## src/rtl/fmul_pipe.sv

```systemverilog
// Pipelined floating-point multiplier with tagged valid/ready handshakes.
// Denormal inputs flush to zero; results saturate to +/-Inf or flush to +/-0.
module fmul_pipe #(
  parameter int EW      = 8,
  parameter int MW      = 23,
  parameter int LATENCY = 2,
  parameter int ROUND   = 0,
  parameter int TAGW    = 5,
  localparam int W      = 1 + EW + MW
) (
  input  logic            clk,
  input  logic            rstn,
  input  logic            in_valid,
  output logic            in_ready,
  input  logic [W-1:0]    x1,
  input  logic [W-1:0]    x2,
  input  logic [TAGW-1:0] in_tag,
  output logic            out_valid,
  input  logic            out_ready,
  output logic [W-1:0]    y,
  output logic [TAGW-1:0] out_tag,
  output logic            ovf,
  output logic            unf
);
  localparam int PW = 2 * MW + 2;
  localparam int EX = EW + 2;
  localparam int PS = (LATENCY >= 2) ? 1 : 0;
  localparam int RS = LATENCY - PS;
  localparam logic signed [EX-1:0] BIAS = EX'(2 ** (EW - 1) - 1);
  localparam logic signed [EX-1:0] EMAX = EX'(2 ** EW - 1);

  // Handshake: a transfer happens on a rising edge where valid & ready are both
  // high. The whole pipe advances together only when the output slot is empty or
  // being drained, so in_ready never depends on in_valid.
  logic en;
  assign en       = !out_valid || out_ready;
  assign in_ready = en;

  logic [PW-1:0]          p_c;
  logic signed [EX-1:0]   e_c;
  logic                   s_c;
  logic                   z_c;

  always_comb begin
    p_c = PW'({1'b1, x1[MW-1:0]}) * PW'({1'b1, x2[MW-1:0]});
    e_c = $signed(EX'(x1[W-2:MW])) + $signed(EX'(x2[W-2:MW])) - BIAS;
    s_c = x1[W-1] ^ x2[W-1];
    z_c = (x1[W-2:MW] == '0) || (x2[W-2:MW] == '0);
  end

  logic [PW-1:0]          pa;
  logic signed [EX-1:0]   ea;
  logic                   sa;
  logic                   za;
  logic                   va;
  logic [TAGW-1:0]        ta;

  generate
    if (PS == 1) begin : g_pstage
      always_ff @(posedge clk or negedge rstn) begin
        if (!rstn) begin
          pa <= '0;
          ea <= '0;
          sa <= 1'b0;
          za <= 1'b0;
          va <= 1'b0;
          ta <= '0;
        end else if (en) begin
          pa <= p_c;
          ea <= e_c;
          sa <= s_c;
          za <= z_c;
          va <= in_valid;
          ta <= in_tag;
        end
      end
    end else begin : g_pass
      assign pa = p_c;
      assign ea = e_c;
      assign sa = s_c;
      assign za = z_c;
      assign va = in_valid;
      assign ta = in_tag;
    end
  endgenerate

  // Normalise so the hidden bit sits just above pn's top; the dropped bits
  // feed guard/sticky for round-to-nearest-even.
  logic [PW-2:0]          pn;
  logic [MW-1:0]          mant;
  logic                   guard;
  logic                   sticky;
  logic                   inc;
  logic                   carry;
  logic signed [EX-1:0]   e_r;
  logic [W-1:0]           r_c;
  logic                   ovf_c;
  logic                   unf_c;

  always_comb begin
    pn            = pa[PW-1] ? pa[PW-2:0] : {pa[PW-3:0], 1'b0};
    guard         = pn[MW];
    sticky        = |pn[MW-1:0];
    inc           = (ROUND == 1) && guard && (sticky || pn[MW+1]);
    {carry, mant} = {1'b0, pn[PW-2:MW+1]} + (MW + 1)'(inc);
    e_r           = ea + EX'(pa[PW-1]) + EX'(carry);
    r_c           = {sa, {(W - 1){1'b0}}};
    ovf_c         = 1'b0;
    unf_c         = 1'b0;
    if (!za) begin
      if (e_r >= EMAX) begin
        r_c   = {sa, {EW{1'b1}}, {MW{1'b0}}};
        ovf_c = 1'b1;
      end else if (e_r <= 0) begin
        unf_c = 1'b1;
      end else begin
        r_c = {sa, e_r[EW-1:0], mant};
      end
    end
  end

  logic [W-1:0]    ry [RS];
  logic [TAGW-1:0] rt [RS];
  logic            rv [RS];
  logic            ro [RS];
  logic            ru [RS];

  always_ff @(posedge clk or negedge rstn) begin
    if (!rstn) begin
      for (int i = 0; i < RS; i++) begin
        ry[i] <= '0;
        rt[i] <= '0;
        rv[i] <= 1'b0;
        ro[i] <= 1'b0;
        ru[i] <= 1'b0;
      end
    end else if (en) begin
      ry[0] <= r_c;
      rt[0] <= ta;
      rv[0] <= va;
      ro[0] <= ovf_c & va;
      ru[0] <= unf_c & va;
      for (int i = 1; i < RS; i++) begin
        ry[i] <= ry[i-1];
        rt[i] <= rt[i-1];
        rv[i] <= rv[i-1];
        ro[i] <= ro[i-1];
        ru[i] <= ru[i-1];
      end
    end
  end

  assign y         = ry[RS-1];
  assign out_tag   = rt[RS-1];
  assign out_valid = rv[RS-1];
  assign ovf       = ro[RS-1];
  assign unf       = ru[RS-1];
endmodule
```

## config.mk

```make
export PLATFORM = asap7
export DESIGN_NAME = fmul_pipe
export DESIGN_NICKNAME = d
export VERILOG_FILES = /design/src/rtl/fmul_pipe.sv
export SDC_FILE = /design/constraint.sdc
export NUM_CORES = 2
export LEC_CHECK = 0
export BUFFER_PORTS_ARGS = -buffer_cell BUFx2_ASAP7_75t_R
export CORE_ASPECT_RATIO = 0.9
export CORE_MARGIN = 2
export CORE_UTILIZATION = 44
export CORNER = TC
export DETAILED_ROUTE_END_ITERATION = 10
export PLACE_DENSITY_LB_ADDON = 0.08
export SKIP_CTS_REPAIR_TIMING = 1
export SYNTH_ARGS = -nofsm -noshare
export SYNTH_HDL_FRONTEND = slang
export SYNTH_SLANG_ARGS = --single-unit
```

## constraint.sdc

```tcl
# times in ps, capacitances in fF
create_clock -name clk -period 970 [get_ports clk]
set_clock_uncertainty 5 [all_clocks]
set_input_delay 145.5 -clock clk [delete_from_list [all_inputs] [get_ports clk]]
set_output_delay 145.5 -clock clk [all_outputs]
set_load 0.5 [all_outputs]
```

==> metrics.md <==
| Metric | Value |
|---|---|
| Simple-gate portion of the synthesized area | 24.8% |
| Max_cap viols | 0 |
| GRT Total Usage | roughly 8.9% |
| Critical path peak fanout | 5 |
| RePlAce Congestion | 0.592 |
| Failing checks | negative setup slack |
| Final ANT Viol Nets | 0 |
| Asr flop ratio synth | 100% |
| Worst min path class | flop to flop |
| Worst-Margin Slew | 263 ps |
| Initial Util | 44.6% |
| Fin area | ~370 sq um |
| Final-report setup violation count | 7 |
| Setup ws final | -22.0 ps |
| DRT iter0 DRCs | ~530 |
| Fmax | between 1 and 1.5 GHz |
| Synth area leaders | FAx1 30%, AND2x2 15%, INVx1 11% |
| Max-slew violation count | 0 |
| Buffers on Ports | between 100 and 150 |
| M2 WL | between 2000 and 3000 um |
| Clock root cell | BUFx8 |
| Startpoint Class | input port |
| Post-synthesis compound-gate area fraction | about 8.5% |
| WL final | ~7000 um |
| Residual DRC | 0 |
| Area after DPL | 356 sq um |
| Synth warn | 1 |
| Grt ovf | 0 |
| Most frequent cells after synthesis | 843 x INVx1, 545 x AND2x2, 472 x FAx1, 128 x BUFx2, 112 x NAND2x1 |
| Placement row count | between 90 and 100 |
| CTS tree | built |
| Final Core Density | about 51% |
| Minimum clock period | between 900 and 1000 ps |
| Status | finished, violations left |
| # IOs | around 110 |
| Adder-Cell Fraction of Synth Area | approximately a third |
| Synthesized flop and latch total | between 80 and 90 |
| Global-route wire length before repair | roughly 12000 um |
| Xor/xnor share of the synthesized area | between 10 and 15% |
| Critical Path End Type | flop |
| Largest net degree at the start of global routing | roughly 80 |
| Multi-input logic area | 244 sq um |
| Fin nets | approximately 3.9k |
| CTS sink count | 83 |
| Final Cycle Share | 102% |
| Synth area leader | FAx1 |
| Vias | 22.7k |
| Vias in the first global route | 22.1k |
| Clock-pin slew on the worst setup and hold paths | roughly 15 ps |
| Crit path DAT | 1021 ps |
| Syn Inst Count | 2936 |
| M3 WL | ~3300 um |
| Reg area | between 30 and 40 sq um |
| First-pass DRT Iterations | 5 |
| Core Box Area | 721 sq um |
| Rel. slew slack | 17.7% |
| Hpwl dp | between 6000 and 7000 um |
| RSZ-0062 raised after global routing | yes |
| Worst-skew pair later-pin latency | approximately 56 ps |
| Post-synthesis sequential area ratio | roughly 9.8% |
| Hold Violations, Final | 0 |
| Synth unique cells | 43 |
| Mapped cell area | ~320 sq um |
| Vias per inst | around 6.4 |
| Hold Worst Slack | 51.4 ps |
| Fillcell total | ~4.2k |
| Syn Area/Cell | around 0.11 sq um |
| WL M4 | 644 um |
| Die area | 963 sq um |
| Die height | 29.6 um |
| Most common cell in the synthesized netlist | INVx1 |
| DR WL/cell | 1.97 um |
| Max Buffers Root-to-Sink | 2 |
| Top_reg_cell synth | DFFASRHQNx1 |
| Main combinational cell family by area after synthesis | adder cells |
| Yosys top cell area share | 30.0% |
| Fraction of layout cells with a size suffix above 1 | around 41% |
| Critical path class | input port to flop |
| Layout area overhead | 13.8% |
| Critical Path RT | approximately 1000 ps |
| H-Tree Depth | 3 |
| N_diodes | 0 |
| Total CTS buffers | 9 |
| Die X | about 32 um |
## final cells by class
class                      count  area share, %
clock buffer                  15          0.614
sequential                    83           8.60
tie                           83          0.992
inverter                     844           10.1
clock inverter                 1         0.0199
timing repair buffer         433           11.1
multi-input combinational   1868           66.7
tap                          236           1.88
## worst max-delay path, cell delays in order
cell	delay, ps
BUFx6f	15
BUFx6f	19
BUFx3	22
AND2x4	22
FAx1	40
INVx1	21
FAx1	47
INVx1	20
FAx1	46
INVx1	21
FAx1	43
INVx1	20
FAx1	69
INVx1	29
FAx1	41
INVx1	19
FAx1	81
OR2x2	36
MAJx2	27
OR3x1	29
AND3x2	20
MAJx2	25
MAJx2	27
OA21x2	26
OAI21x1	14
AOI221x1	35
XNOR2x2	37
AO21x1	19
## placed cells by master, fill, tap and decap left out, drive strengths merged, types with 83 or more instances in the layout
master     Yosys  final
AND2         547    547
AO21          91     91
BUF          140    448
DFFASRHQN     83     83
FA           472    472
INV          844    845
NAND2        112    112
TIEHI          1     83
XNOR2        118    118
XOR2          83     83
## layer usage
| metal | global-route usage [%] | part of all wire (%) |
|---|---|---|
| M2 | 23.6 | 42 |
| M5 | 0.979 | 1.3 |
| M4 | 1.87 | 9.2 |
| M6 | 0 | 0 |
| M3 | 17.1 | 47 |
| M7 | 0 | 0 |
## logic make-up after synthesis
logic type / count (synthesis)
XOR/XNOR: 201
AO/OA/AOI/OAI: 247
adder cells (fa/ha/maj): 522
other: 1
buffers and inverters: 984
AND/OR/NAND/NOR: 898
flip-flops: 83
## worst paths after layout
check | startpoint | endpoint | slack, ps | depth (start not counted)
worst max-delay path | x1[18] | pa[38]$_DFFE_PN0P_ | -22 | 28
worst min-delay path | y[12]$_DFFE_PN0P_ | y[12]$_DFFE_PN0P_ | 51 | 1
worst max register to register | out_valid$_DFFE_PN0P_ | pa[42]$_DFFE_PN0P_ | 444 | 5
worst min register to register | y[12]$_DFFE_PN0P_ | y[12]$_DFFE_PN0P_ | 51 | 1
max in group asynchronous | rstn | ea[9]$_DFFE_PN0P_ | 742 | 2
min in group asynchronous | rstn | y[19]$_DFFE_PN0P_ | 79 | 1
## through the flow
step / setup WS, ps / cells / TNS, ps
5_1_grt: -54.3 / 3563 / -455
3_3_place_gp: -102 / 3505 / -1450
2_1_floorplan: -10.5 / 3018 / -24.5
4_1_cts: -39.1 / 3521 / -256
6_report: -22.0 / 3563 / -95.7
3_5_place_dp: -96.9 / 3505 / -1458
## sequential cells by signal (all words and copies together), names as in the netlist
| name | cells |
|---|---|
| sa | 1 |
| va | 1 |
| unf | 1 |
| za | 1 |
| y | 32 |
| out_tag | 5 |
| ea | 10 |
| ta | 5 |
| pa | 25 |
| ovf | 1 |
| out_valid | 1 |
Power is left out: the tool's default activity adds up to more than one toggle a clock period on the data nets, which glitch-free logic cannot reach.
